$ cat config.mk
export PLATFORM = ihp-sg13g2
export DESIGN_NAME = status_jump_unit
export DESIGN_NICKNAME = d
export VERILOG_FILES = /design/src/rtl/status_jump_unit.sv
export SDC_FILE = /design/constraint.sdc
export NUM_CORES = 1
export LEC_CHECK = 0
export BUFFER_PORTS_ARGS = -buffer_cell sg13g2_buf_4
export CAP_MARGIN = 20
export CORE_MARGIN = 25
export CORE_UTILIZATION = 57
export DETAILED_ROUTE_END_ITERATION = 10
export GPL_TIMING_DRIVEN = 0
export MAX_ROUTING_LAYER = Metal4
export PLACE_DENSITY_LB_ADDON = 0.15
export SLEW_MARGIN = 15
export SYNTH_ARGS = -nofsm -noshare
export SYNTH_HDL_FRONTEND = slang
export SYNTH_SLANG_ARGS = --single-unit
$ cat constraint.sdc
create_clock -name clk -period 3.4 [get_ports clk]
set_clock_uncertainty 0.2 [all_clocks]
set_input_delay 0.51 -clock clk [delete_from_list [all_inputs] [get_ports clk]]
set_output_delay 0.51 -clock clk [all_outputs]
set_load 0.02 [all_outputs]
$ cat src/rtl/status_jump_unit.sv
// Program-counter / status-register unit: conditional jumps on forwarded ALU flags,
// status-register load/xor, and a trap mode that blocks instruction issue until acknowledged.
module status_jump_unit #(
    parameter logic [19:0] RESET_PC    = 20'h00000,
    parameter logic [19:0] TRAP_VECTOR = 20'h000F0
) (
    input  logic        clk,
    input  logic        rst,
    input  logic        in_valid,
    output logic        in_ready,
    input  logic [2:0]  op,
    input  logic [19:0] operand,
    input  logic        flag_we,
    input  logic        alu_zero,
    input  logic        alu_sign,
    input  logic        alu_carry,
    input  logic        trap_ack,
    output logic [19:0] pc,
    output logic [3:0]  sr,
    output logic        out_valid,
    output logic        taken,
    output logic        trap_active
);

    localparam logic [2:0] OpNop   = 3'b000;
    localparam logic [2:0] OpJmp   = 3'b001;
    localparam logic [2:0] OpJz    = 3'b010;
    localparam logic [2:0] OpJs    = 3'b011;
    localparam logic [2:0] OpJzs   = 3'b100;
    localparam logic [2:0] OpLdsr  = 3'b101;
    localparam logic [2:0] OpXorsr = 3'b110;
    localparam logic [2:0] OpTrap  = 3'b111;

    typedef enum logic [0:0] {StRun, StTrap} state_e;

    state_e      state_q, state_d;
    logic [19:0] pc_q, pc_d;
    logic [3:0]  sr_q, sr_d;
    logic        taken_q, taken_d;
    logic        out_valid_q, out_valid_d;

    logic        accept;
    logic        eff_z, eff_s;
    logic [19:0] pc_inc;

    assign in_ready    = (state_q == StRun);
    assign trap_active = (state_q == StTrap);
    assign accept      = in_valid & in_ready;
    assign pc_inc      = pc_q + 20'd1;

    // Flags written this cycle are forwarded straight into the jump decision.
    assign eff_z = flag_we ? alu_zero : sr_q[0];
    assign eff_s = flag_we ? alu_sign : sr_q[1];

    always_comb begin
        state_d     = state_q;
        pc_d        = pc_q;
        sr_d        = sr_q;
        taken_d     = taken_q;
        out_valid_d = accept;

        if (flag_we) begin
            sr_d[2:0] = {alu_carry, alu_sign, alu_zero};
        end

        if (accept) begin
            pc_d    = pc_inc;
            taken_d = 1'b0;
            unique case (op)
                OpNop: ;
                OpJmp: begin
                    pc_d    = operand;
                    taken_d = 1'b1;
                end
                OpJz: begin
                    if (eff_z) begin
                        pc_d    = operand;
                        taken_d = 1'b1;
                    end
                end
                OpJs: begin
                    if (eff_s) begin
                        pc_d    = operand;
                        taken_d = 1'b1;
                    end
                end
                OpJzs: begin
                    if (eff_z | eff_s) begin
                        pc_d    = operand;
                        taken_d = 1'b1;
                    end
                end
                OpLdsr:  sr_d[2:0] = operand[2:0];
                OpXorsr: sr_d[2:0] = sr_q[2:0] ^ operand[2:0];
                OpTrap: begin
                    pc_d    = TRAP_VECTOR;
                    sr_d[3] = 1'b1;
                    taken_d = 1'b1;
                    state_d = StTrap;
                end
                default: ;
            endcase
        end

        if (state_q == StTrap && trap_ack) begin
            state_d = StRun;
            sr_d[3] = 1'b0;
        end
    end

    always_ff @(posedge clk) begin
        if (rst) begin
            state_q     <= StRun;
            pc_q        <= RESET_PC;
            sr_q        <= 4'b0000;
            taken_q     <= 1'b0;
            out_valid_q <= 1'b0;
        end else begin
            state_q     <= state_d;
            pc_q        <= pc_d;
            sr_q        <= sr_d;
            taken_q     <= taken_d;
            out_valid_q <= out_valid_d;
        end
    end

    assign pc        = pc_q;
    assign sr        = sr_q;
    assign taken     = taken_q;
    assign out_valid = out_valid_q;

endmodule

==> results of run 1 <==
-- final cells by class --
class / instances / area [µm²] / area share [%]
multi-input cells: 180 / 1780 / 40.8
plain buffers: 11 / 88.9 / 2.04
inverters: 11 / 59.9 / 1.37
clock inverters: 2 / 10.9 / 0.249
flip-flops and latches: 26 / 1270 / 29.2
clock buffers: 5 / 72.6 / 1.66
tie cells: 26 / 189 / 4.32
repair buffers: 67 / 893 / 20.4
-- state kept, by name (all words and copies together), names as in the netlist --
register,count
taken,1
out_valid,1
pc,20
sr,4
-- per-stage QoR --
stage,setup WS [ns],area (µm²),hold slack (ns)
4_1_cts,1.29,4370,0.118
3_5_place_dp,1.10,4280,0.0939
2_1_floorplan,1.69,3390,0.138
3_3_place_gp,1.36,4200,0.0982
6_report,1.25,4370,0.114
5_1_grt,1.17,4370,0.133
-- placed cells by master (no fill, tap or decap), types with 2 or more instances in the layout --
master / Yosys / layout
sg13g2_buf_4: 0 / 61
sg13g2_or3_1: 2 / 2
sg13g2_buf_2: 5 / 5
sg13g2_and4_1: 2 / 2
sg13g2_o21ai_1: 31 / 31
sg13g2_a21oi_1: 23 / 23
sg13g2_a221oi_1: 4 / 4
sg13g2_and3_1: 3 / 3
sg13g2_a22oi_1: 17 / 17
sg13g2_inv_1: 11 / 13
sg13g2_nand4_1: 9 / 9
sg13g2_nor4_1: 3 / 3
sg13g2_nor2_1: 13 / 13
sg13g2_a21o_1: 6 / 6
sg13g2_buf_1: 6 / 17
sg13g2_nand2_1: 18 / 18
sg13g2_or2_1: 2 / 2
sg13g2_dfrbpq_1: 26 / 26
sg13g2_mux2_1: 3 / 3
sg13g2_xor2_1: 5 / 5
sg13g2_nor2b_1: 11 / 11
sg13g2_tiehi: 1 / 26
sg13g2_and2_1: 10 / 10
sg13g2_nor3_1: 6 / 6
sg13g2_nand3_1: 8 / 8
-- power groups by stage --
stage               registers [mW]  logic (mW)  clock network [mW]
floorplan                    0.460      0.0598                   0
global placement             0.454       0.125                   0
detailed placement           0.455       0.132                   0
CTS                          0.449       0.133               0.127
global route                 0.451       0.146               0.137
finish                       0.450       0.133               0.125
-- layer usage --
metal,up-vias,GRT usage [%],share of wire [%]
Metal1,1025,-,-
Metal2,897,19.2,48
Metal3,126,11.7,44
Metal4,0,0.266,8.3
Metal5,-,-,0
-- tightest hold or removal path, delay by kind of cell, from the launching register on --
family	cells	cell delay [ns]
AND/OR/NAND/NOR	1	0.04
flip-flops	1	0.19
AO/OA/AOI/OAI	1	0.06
-- kinds of logic (layout without fill, tap and decap cells) --
kind of cell    Yosys count  count (layout)  share of synthesized area [%]
flops                    26              26                           39.7
compound gates           81              81                           25.2
other cells               1              26                          0.226
mux                       3               3                           1.70
simple gates             90              90                           25.8
buf+inv                  22              96                           4.64
xor+xnor                  6               6                           2.71
-- worst max path at each step --
stage	from	endpoint	slack, ns	cells past startpoint
finish	op[0]	pc[14]$_SDFFE_PP0P_	1.25	11
global route	flag_we	pc[16]$_SDFFE_PP0P_	1.17	11
CTS	flag_we	pc[16]$_SDFFE_PP0P_	1.29	11
detailed placement	flag_we	pc[16]$_SDFFE_PP0P_	1.10	11
global placement	flag_we	pc[16]$_SDFFE_PP0P_	1.36	9
floorplan	flag_we	pc[16]$_SDFFE_PP0P_	1.69	8
==> impl_results.md, run 1 <==
- Total number of yosys warnings: 1
- Pins over their fanout limit: 0
- Routed length on Metal2: 4.12 mm
- Vias after detailed routing: between 2k and 2.5k
- Launch point of the worst hold path: taken$_SDFFE_PP0P_
- Worst-case hold path end point: taken$_SDFFE_PP0P_
- Non-filler cells, final: around 330
- Global-route wire length before repair: 13.5 mm
- Number of fill cells: 229
- Commonest register cell after synthesis: sg13g2_dfrbpq_1
- First-iteration detailed-routing DRC count: 152
- Critical Path RT: 3.26 ns
- GRT Residual Overflow: 0
- Clock network fraction of total power: 17.6%
- Proportion of layout cells with a drive suffix above 1: 20.7%
- Clock latency on the worst-skew pair: 0.19 ns
- Endpoints failing setup: 0
- Seq pwr share: 63.5%
- Port Buffers: 56
- Part of the power in combinational logic: 18.9%
- Number of buffers inserted by post-CTS setup repair: 0
- Unique masters post-synth: 28
- FP Rows: 19
- Rel. slew slack: 87.3%
- Area overhead of the layout relative to synthesis: 36.1%
- Element type at the critical path start: input pin
- Sw power: 157 µW
- Setup TNS: 0 ns
- Crit path time final: 2.15 ns
- Category of the most critical setup path: in2reg
- Portion of the post-synthesis area used by sequential elements: between 30% and 40%
- Well tap count: 0
- Post-Syn Area: 3210 µm²
- Fraction of the core area covered by cells at the end of the flow: 81.7%
- Final net count: 359
- Achievable frequency: 465 MHz
- Core outline area: 5340 µm²
- Max Fanout on Critical Path: 8
- Register-to-Register Path Depth: 10
- Final wirelength: 8.61 mm
- Data arrival time of the critical path: 2.01 ns
- Post-cts gate resize count: 0
- CTS Buf Count: 5
- Placer congestion estimate: ~0.64
- Unrepaired setup endpoints after global routing: false
- Top cell type's share of synthesized area: between 30% and 40%
- Number of buffers added to fix hold violations after cts: 0
- Maximum buffer depth of the clock tree: 2
- Via-per-instance ratio: 6.24
- Clock tree from TritonCTS: done
- Top-level port count: 59
- Number of cells after detailed placement: 321
- Antenna viol nets, final: 0
- Chip width: about 130 µm
- Routed wire per std cell: 26.2 µm
- FF+latch count, synth: 26
- Worst Path Buf+Inv: 6
- Amount of wire on Metal4 after detailed routing: 712 µm
- VDD IR max: 2.69 mV
- Post-synth top cells: sg13g2_o21ai_1 (31), sg13g2_dfrbpq_1 (26), sg13g2_a21oi_1 (23)
- Wire length on Metal3: 3.78 mm
- Startpoint of the worst register-to-register path: sr[0]$_SDFF_PP0_
- Vias in the first global route: 2041
- Area of the die: approximately 16000 µm²
- Average size of a mapped cell: between 10 and 15 µm²
- Total count of hold-check failures in the final report: 0
- Post-route clock period utilization: 63.2%
- Status: completed
- Nature of the critical path endpoint: flop
- Longest individual stage delay on the worst path: 0.25 ns
- Cell Pwr Density: 162 nW/µm²
- Maximum number of pins on one net before global-route repair: 9
- Fraction of power spent switching nets: 22.1%
- Detailed placement HPWL: 7.08 mm
- Total chip power: roughly 710 µW
- Cell internal power dissipation: 551 µW
- Static leakage power: just over 90 nW
- Die span in y: 125 µm
- Tightest Pin Transition: between 0.3 and 0.4 ns
- Number of detailed-route iterations in the first pass: 4
- Number of antenna violations at the first check in global routing: 0
- Largest delay contributor family on the critical path: buffers and inverters
- Global-route usage over all layers: between 10% and 20%
- Clock root buffer: sg13g2_buf_4
- Hold/Removal Path Class: reg2reg
- Instance count along the most critical hold path: 2
- Most numerous cell in the Yosys netlist: sg13g2_o21ai_1
- Number of H-tree branching levels: 2
- Max-slew violation total from the final report: 0
- Diodes inserted: 0
- Flop-to-flop setup slack: 1.45 ns
- R2R Path End: pc[16]$_SDFFE_PP0P_
- Cells after Synth: 229
- Clock transition time at the flip-flop clock pins of the worst setup and hold paths: 0.05 ns
- Maximum Capacitance Violations: 0
- Critical Path Slowest Stage Cell: sg13g2_nor2b_1
- Largest cells by area after synthesis: sg13g2_dfrbpq_1 (40%), sg13g2_o21ai_1 (8.8%), sg13g2_a21oi_1 (6.5%)
- Sinks on Clock Net: 26
- Yosys top cell by area: sg13g2_dfrbpq_1
- Initial core utilization: 60.1%
- Critical path, cell by cell: buf_2, buf_1, nor2b_1, a221oi_1, buf_2, buf_1, buf_2, buf_1, o21ai_1, nand3_1, o21ai_1
- # DRC: 0
(Power assumes the default switching activity.)
==> inputs of run 2 (changes only) <==
--- a/config.mk
+++ b/config.mk
@@ -5,10 +5,11 @@
 export SDC_FILE = /design/constraint.sdc
 export NUM_CORES = 1
 export LEC_CHECK = 0
+export ABC_AREA = 1
 export BUFFER_PORTS_ARGS = -buffer_cell sg13g2_buf_4
 export CAP_MARGIN = 20
 export CORE_MARGIN = 25
-export CORE_UTILIZATION = 57
+export CORE_UTILIZATION = 52
 export DETAILED_ROUTE_END_ITERATION = 10
 export GPL_TIMING_DRIVEN = 0
 export MAX_ROUTING_LAYER = Metal4
==> constraint.sdc (replaced) <==
create_clock -name clk -period 2 [get_ports clk]
set_clock_uncertainty 0.2 [all_clocks]
set_input_delay 0.3 -clock clk [delete_from_list [all_inputs] [get_ports clk]]
set_output_delay 0.3 -clock clk [all_outputs]
set_load 0.02 [all_outputs]
==> run 2 against run 1 <==
Highest routed layer unchanged. Die area increased by 0.56%. Flip-flop and latch count unchanged. Core utilization decreased by 2.8 points. Critical path depth increased by 2. Final cell count decreased by 1.2%.
==> impl_results.md, run 2 <==
- Placer congestion estimate: 0.632 (-0.96%)
- Yosys top cell by area: sg13g2_dfrbpq_1
- Leading cell type in the layout, fill and taps excluded: sg13g2_buf_4
- Well tap count: 0 (unchanged)
- Proportion of layout cells with a drive suffix above 1: 25.0% (+4.3 points)
- Diodes inserted: 0 (unchanged)
- First-iteration detailed-routing DRC count: 149 (-2.0%)
- Initial core utilization: 55.0% (-5.1 points)
- Clock transition time at the flip-flop clock pins of the worst setup and hold paths: 0.05 ns (about the same)
- Global-route usage over all layers: 8.85% (-1.7 points)
- GRT Residual Overflow: 0 (unchanged)
- Vias in the first global route: 1777 (-13%)
- Top-level port count: 59 (unchanged)
- Via-per-instance ratio: 5.60 (-10%)
- Area share of xor/xnor cells in the synthesized design: 1.96% (-0.75 points)
- # DRC: 0 (unchanged)
- Sinks on Clock Net: 26 (unchanged)
- Post-route clock period utilization: 95.7%
- Static leakage power: 98.6 nW (+8.7%)
- Endpoints failing setup: 0 (unchanged)
- Clock root buffer: sg13g2_buf_4
- Metal2 Resource Use GR: 17.3% (-1.9 points)
- Area of the die: 15700 µm² (+0.56%)
- Post-synth top cells: sg13g2_inv_1 (31), sg13g2_dfrbpq_1 (26), sg13g2_a21oi_1 (23)
- CTS Buf Count: 5 (unchanged)
- Post-Syn Area: 2960 µm² (-7.9%)
- Total chip power: 1.22 mW (+72%)
- Fraction of Metal3 tracks used by global routing: 9.14% (-2.5 points)
- Leading cell types in the layout, fill and taps excluded: sg13g2_buf_4 (63), sg13g2_inv_1 (32), sg13g2_buf_1 (29)
- Achievable frequency: roughly 520 MHz
- Dominant combinational cell family by area after synthesis: simple AND/OR/NAND/NOR gates
- Area fraction in compound gates after synthesis: 20.2% (-5.0 points)
- Status: completed
- Pins over their fanout limit: 0 (unchanged)
- Final wirelength: 7.34 mm (-15%)
- Multiplexer share of the synthesized area: 1.84% (+0.15 points)
- Crit path time final: 1.91 ns
- Clock latency on the worst-skew pair: 0.20 ns (about the same)
- FP Rows: 19 (unchanged)
- Total count of hold-check failures in the final report: 0 (unchanged)
- Critical Path RT: 1.87 ns (-1.39 ns)
- Rel. slew slack: 89.2% (+1.9 points)
- Antenna viol nets, final: 0 (unchanged)
- FF+latch count, synth: 26 (unchanged)
- Max Fanout on Critical Path: 3 (-5)
- Number of antenna violations at the first check in global routing: 0 (unchanged)
- Most heavily used metal layer in global routing: Metal2
- Max FFs per register: 20 (unchanged)
- Hold Worst Slack: 0.0593 ns (-0.0550 ns)
- Total number of yosys warnings: 1 (unchanged)
- Port Buffers: 58 (+3.6%)
- Cells after Synth: 211 (-7.9%)
- Fraction of the core area covered by cells at the end of the flow: 78.9% (-2.8 points)
- Maximum buffer depth of the clock tree: 2 (unchanged)
- Most numerous cell in the Yosys netlist: sg13g2_inv_1
- Cell Pwr Density: 286 nW/µm² (+77%)
- Maximum number of pins on one net before global-route repair: 9 (unchanged)
- Category of the most critical setup path: reg2reg
- Number of H-tree branching levels: 2 (unchanged)
- Data arrival time of the critical path: 1.79 ns (-0.22 ns)
- Max-slew violation total from the final report: 0 (unchanged)
- Area overhead of the layout relative to synthesis: 43.6%
- Commonest register cell after synthesis: sg13g2_dfrbpq_1
- Unique masters post-synth: 24 (-14%)
- Synthesized-area fraction occupied by and/or/nand/nor cells: 23.5% (-2.4 points)
- Nature of the critical path endpoint: flop
- VDD IR max: 3.88 mV (+44%)
- Metal4 Track Usage GR: 0% (-0.27 points)
- Routed wire per std cell: 22.7 µm (-14%)
- Largest cells by area after synthesis: sg13g2_dfrbpq_1 (43%), sg13g2_a21oi_1 (7.1%), sg13g2_nand3_1 (6.4%)
- Tightest Pin Transition: 0.271 ns (-0.0481 ns)
- Portion of the post-synthesis area used by sequential elements: 43.1% (+3.4 points)
- Average size of a mapped cell: 14.0 µm² (about the same)
- Vias after detailed routing: 1816 (-11%)
- Die span in y: 125 µm (+0.28%)
- Number of fill cells: 249 (+8.7%)
- Element type at the critical path start: flop
- Final net count: 355 (-1.1%)
- Number of detailed-route iterations in the first pass: 4 (unchanged)
- Global-route wire length before repair: 11.3 mm (-16%)
- Unrepaired setup endpoints after global routing: true
- Setup TNS: 0 ns (unchanged)
- Detailed placement HPWL: 6.01 mm (-15%)
- Hold/Removal Path Class: in2reg
- Core outline area: 5380 µm² (+0.65%)
- Maximum Capacitance Violations: 0 (unchanged)
- Top cell type's share of synthesized area: 43.1% (+3.4 points)
- Chip width: 125 µm (+0.28%)
- Clock tree from TritonCTS: done
[run 2: changes by cell type after synthesis, sizes merged, moves of 4 or more]
cell / delta
a21o: -6
nor4: -4
and2: -10
inv: +22
nand3: +13
a221oi: +9
nand4: -5
a22oi: -12
nor2b: -8
o21ai: -15
[run 2: repair_timing]
action                                  CTS  global route
setup buffers                             7             6
gates resized for setup                   1             6
hold buffers                              0             0
endpoints found under the setup margin    5            10
pin swaps                                 7            10
cloned                                    0             0
[run 2: kinds of logic after synthesis]
family,after synthesis
buffers and inverters,43
muxes,3
xor gates and xnor gates,4
DFF,26
and+or+nand+nor,77
other,1
AOI/OAI and AO/OA,57
[run 2: power by group]
group,total [mW],internal (mW),switching [mW]
combinational,0.239,0.114,0.125
sequential,0.766,0.746,0.0200
clock,0.210,0.0956,0.114
total,1.22,0.956,0.259
[run 2: layout make-up]
class,instances,area [µm²],area share (%)
multi-input combinational,141,1410,33.1
sequential,26,1280,30.1
timing repair buffer,81,1010,23.9
tie,26,189,4.44
inverter,33,185,4.36
buffer,10,88.9,2.09
clock buffer,5,72.6,1.71
clock inverter,2,10.9,0.256
[run 2: critical path, cell delays in order, from the launching register on]
cell and delay (ns):
sg13g2_dfrbpq_2 0.21, sg13g2_nand2_2 0.07, sg13g2_nor3_2 0.09, sg13g2_nand4_1 0.12, sg13g2_buf_2 0.12, sg13g2_nor3_2 0.09, sg13g2_nand4_1 0.19, sg13g2_nor3_2 0.13
sg13g2_nand3_1 0.14, sg13g2_nor3_2 0.16, sg13g2_nand2_2 0.10, sg13g2_nand2_2 0.04, sg13g2_nand3_1 0.06, sg13g2_a21oi_1 0.08
[run 2: through the flow]
| step | instance area (µm²) | worst slack [ns] | cells |
|---|---|---|---|
| 4_1_cts | 4190 | -0.00222 | 318 |
| 2_1_floorplan | 3140 | 0.0457 | 236 |
| 3_5_place_dp | 4050 | -0.228 | 304 |
| 3_3_place_gp | 3980 | -0.176 | 294 |
| 6_report | 4250 | 0.0851 | 324 |
| 5_1_grt | 4250 | -0.0752 | 324 |
[run 2: layer usage]
layer | up-vias | wire (µm)
Metal2 | 799 | 4050
Metal3 | 65 | 2950
Metal1 | 952 | -
Metal5 | - | 0
Metal4 | 0 | 345
[run 2: path summary, 6_finish.rpt]
path	end	depth (start not counted)	slack, ns	startpoint
worst min-delay path	pc[8]$_SDFFE_PP0P_	2	0.06	rst
worst min register to register	sr[3]$_SDFFE_PP0P_	2	0.14	sr[3]$_SDFFE_PP0P_
worst max-delay path	pc[19]$_SDFFE_PP0P_	13	0.09	pc[1]$_SDFFE_PP0P_
worst max register to register	pc[19]$_SDFFE_PP0P_	13	0.09	pc[1]$_SDFFE_PP0P_
==> inputs of run 3 (changes only) <==
--- a/config.mk
+++ b/config.mk
@@ -13,7 +13,7 @@
 export DETAILED_ROUTE_END_ITERATION = 10
 export GPL_TIMING_DRIVEN = 0
 export MAX_ROUTING_LAYER = Metal4
-export PLACE_DENSITY_LB_ADDON = 0.15
+export PLACE_DENSITY = 0.78
 export SLEW_MARGIN = 15
 export SYNTH_ARGS = -nofsm -noshare
 export SYNTH_HDL_FRONTEND = slang
==> run 3 against run 2 <==
Setup slack better by 0.0032 ns. Highest routed layer unchanged. Non-clock buffer count is 2 higher. Final cell count is 0.62% higher. Core utilization grew 0.34 points. Worst hold slack better by 0.0015 ns.
==> impl_results.md, run 3 (same netlist as run 2, synthesis figures left out) <==
- Max FFs per register: 20 (unchanged)
- Crit path time final: 1.91 ns (-0.00323 ns)
- Fraction of the core area covered by cells at the end of the flow: 79.3% (+0.34 points)
- Final wirelength: 7.71 mm (+5.0%)
- Proportion of layout cells with a drive suffix above 1: 24.8% (-0.15 points)
- Critical Path Slowest Stage Cell: sg13g2_dfrbpq_2
- Detailed placement HPWL: 6.14 mm (+2.2%)
- Die span in y: 125 µm (unchanged)
- Number of buffers added to fix hold violations after cts: 0 (unchanged)
- Well tap count: 0 (unchanged)
- Most repeated library cell on the critical path: sg13g2_nor3_2
- Element type at the critical path start: flop
- Longest individual stage delay on the worst path: 0.21 ns (about the same)
- Routed wire per std cell: 23.6 µm (+4.4%)
- Tightest Pin Transition: 0.243 ns (-0.0279 ns)
- Port Buffers: 58 (unchanged)
- Number of H-tree branching levels: 2 (unchanged)
- Chip width: 125 µm (unchanged)
- Pins over their fanout limit: 0 (unchanged)
- Static leakage power: 96.1 nW (-2.5%)
- Critical Path RT: 1.87 ns (about the same)
- Placer congestion estimate: 0.643 (+1.8%)
- Cell Pwr Density: 285 nW/µm² (-0.42%)
- CTS Buf Count: 5 (unchanged)
- Vias after detailed routing: 1813 (-0.17%)
- Area of the die: 15700 µm² (unchanged)
- Largest delay contributor family on the critical path: simple AND/OR/NAND/NOR gates
- # DRC: 0 (unchanged)
- Unrepaired setup endpoints after global routing: true
- Antenna viol nets, final: 0 (unchanged)
- Clock transition time at the flip-flop clock pins of the worst setup and hold paths: 0.05 ns (about the same)
- Vias in the first global route: 1834 (+3.2%)
- Maximum number of pins on one net before global-route repair: 9 (unchanged)
- Data arrival time of the critical path: 1.78 ns (about the same)
- Rel. slew slack: 90.3% (+1.1 points)
- VDD IR max: 1.84 mV (-52%)
- Top-level port count: 59 (unchanged)
- Global-route wire length before repair: 11.8 mm (+4.2%)
- Core outline area: 5380 µm² (unchanged)
- Hold Worst Slack: 0.0608 ns (+0.00150 ns)
- Endpoints failing setup: 0 (unchanged)
- GRT Residual Overflow: 0 (unchanged)
- Final net count: 357 (+0.56%)
- Clock latency on the worst-skew pair: 0.19 ns (about the same)
- Number of fill cells: 262 (+5.2%)
- Sinks on Clock Net: 26 (unchanged)
- Number of detailed-route iterations in the first pass: 4 (unchanged)
- Max-slew violation total from the final report: 0 (unchanged)
- Area overhead of the layout relative to synthesis: 44.3%
- Via-per-instance ratio: 5.56 (-0.78%)
- Maximum buffer depth of the clock tree: 2 (unchanged)
- Leading cell type in the layout, fill and taps excluded: sg13g2_buf_4
- Post-route clock period utilization: 95.6% (-0.16 points)
- Maximum Capacitance Violations: 0 (unchanged)
- Nature of the critical path endpoint: flop
- Clock root buffer: sg13g2_buf_4
- Diodes inserted: 0 (unchanged)
- First-iteration detailed-routing DRC count: 79 (-47%)
- Total count of hold-check failures in the final report: 0 (unchanged)
- Status: completed
- Global-route usage over all layers: 9.24% (+0.38 points)
- FP Rows: 19 (unchanged)
- Hold/Removal Path Class: in2reg
- Levels on crit path: 13 (unchanged)
- Critical path, cell by cell: nand2_2, nor3_2, nand4_1, buf_2, nor3_2, nand4_1, nor3_2, nand3_1, nor3_2, nand2_2, nand2_2, nand3_1, a21oi_1
- Clock tree from TritonCTS: done
- Category of the most critical setup path: reg2reg
- Worst Path Buf+Inv: 1 (unchanged)
- Max Fanout on Critical Path: 4 (+1)
- Number of antenna violations at the first check in global routing: 0 (unchanged)
- Instance count along the most critical hold path: 2 (unchanged)
- Initial core utilization: 55.0% (unchanged)
- Register-to-Register Path Depth: 13 (unchanged)
- Achievable frequency: 523 MHz (+0.17%)
- Leading cell types in the layout, fill and taps excluded: sg13g2_buf_4 (63), sg13g2_inv_1 (32), sg13g2_buf_1 (32)
==> run 3: cell types whose count changed in the layout (fill, tap and decap cells not counted) <==
cell | previous run | this run
sg13g2_buf_1 | 29 | 32
sg13g2_buf_2 | 3 | 2
sg13g2_inv_4 | 0 | 1
sg13g2_inv_2 | 3 | 2
sg13g2_dfrbpq_1 | 23 | 22
sg13g2_dfrbpq_2 | 3 | 4
==> run 3: final timing paths <==
kind,startpoint,to,slack [ns]
setup / recovery,pc[0]$_SDFFE_PP0P_,pc[19]$_SDFFE_PP0P_,0.09
hold reg to reg,sr[3]$_SDFFE_PP0P_,sr[3]$_SDFFE_PP0P_,0.12
setup reg to reg,pc[0]$_SDFFE_PP0P_,pc[19]$_SDFFE_PP0P_,0.09
hold / removal,rst,pc[9]$_SDFFE_PP0P_,0.06
==> run 3: per-stage QoR <==
stage | area, µm² | TNS [ns] | std cells | total power, mW | setup WS (ns)
after floorplan | 3140 | 0 | 236 | 0.891 | 0.0457
after global placement | 3980 | -0.600 | 294 | 0.998 | -0.211
after detailed placement | 4050 | -1.06 | 304 | 1.01 | -0.254
after CTS | 4210 | 0 | 320 | 1.22 | 0.000714
after global routing | 4260 | -0.0970 | 326 | 1.27 | -0.0622
final | 4260 | 0 | 326 | 1.22 | 0.0883
==> run 3: area by class of cell <==
type	count	area [µm²]	area share [%]
multi-input cells	141	1410	33.0
flip-flops and latches	26	1280	30.0
repair buffers	83	1030	24.1
inverters	33	189	4.43
tie cells	26	189	4.43
plain buffers	10	88.9	2.09
clock buffers	5	72.6	1.70
clock inverters	2	10.9	0.255
==> run 3: what timing repair did <==
| action | 4_1_cts | 5_1_grt |
|---|---|---|
| setup buffers | 9 | 8 |
| pin swaps | 8 | 12 |
| gates resized for setup | 2 | 6 |
| endpoints found under the setup margin | 4 | 7 |
==> run 3: metal layers <==
metal	track usage (%)	wire length, µm	vias up
Metal5	-	0	-
Metal4	0.0294	293	0
Metal3	9.68	3150	48
Metal2	17.9	4270	807
Metal1	-	-	958
==> run 3: power breakdown <==
group          internal (mW)  total, mW  switching (mW)
Combinational          0.114      0.240           0.126
Sequential             0.747      0.769          0.0216
Clock                 0.0955      0.207           0.111
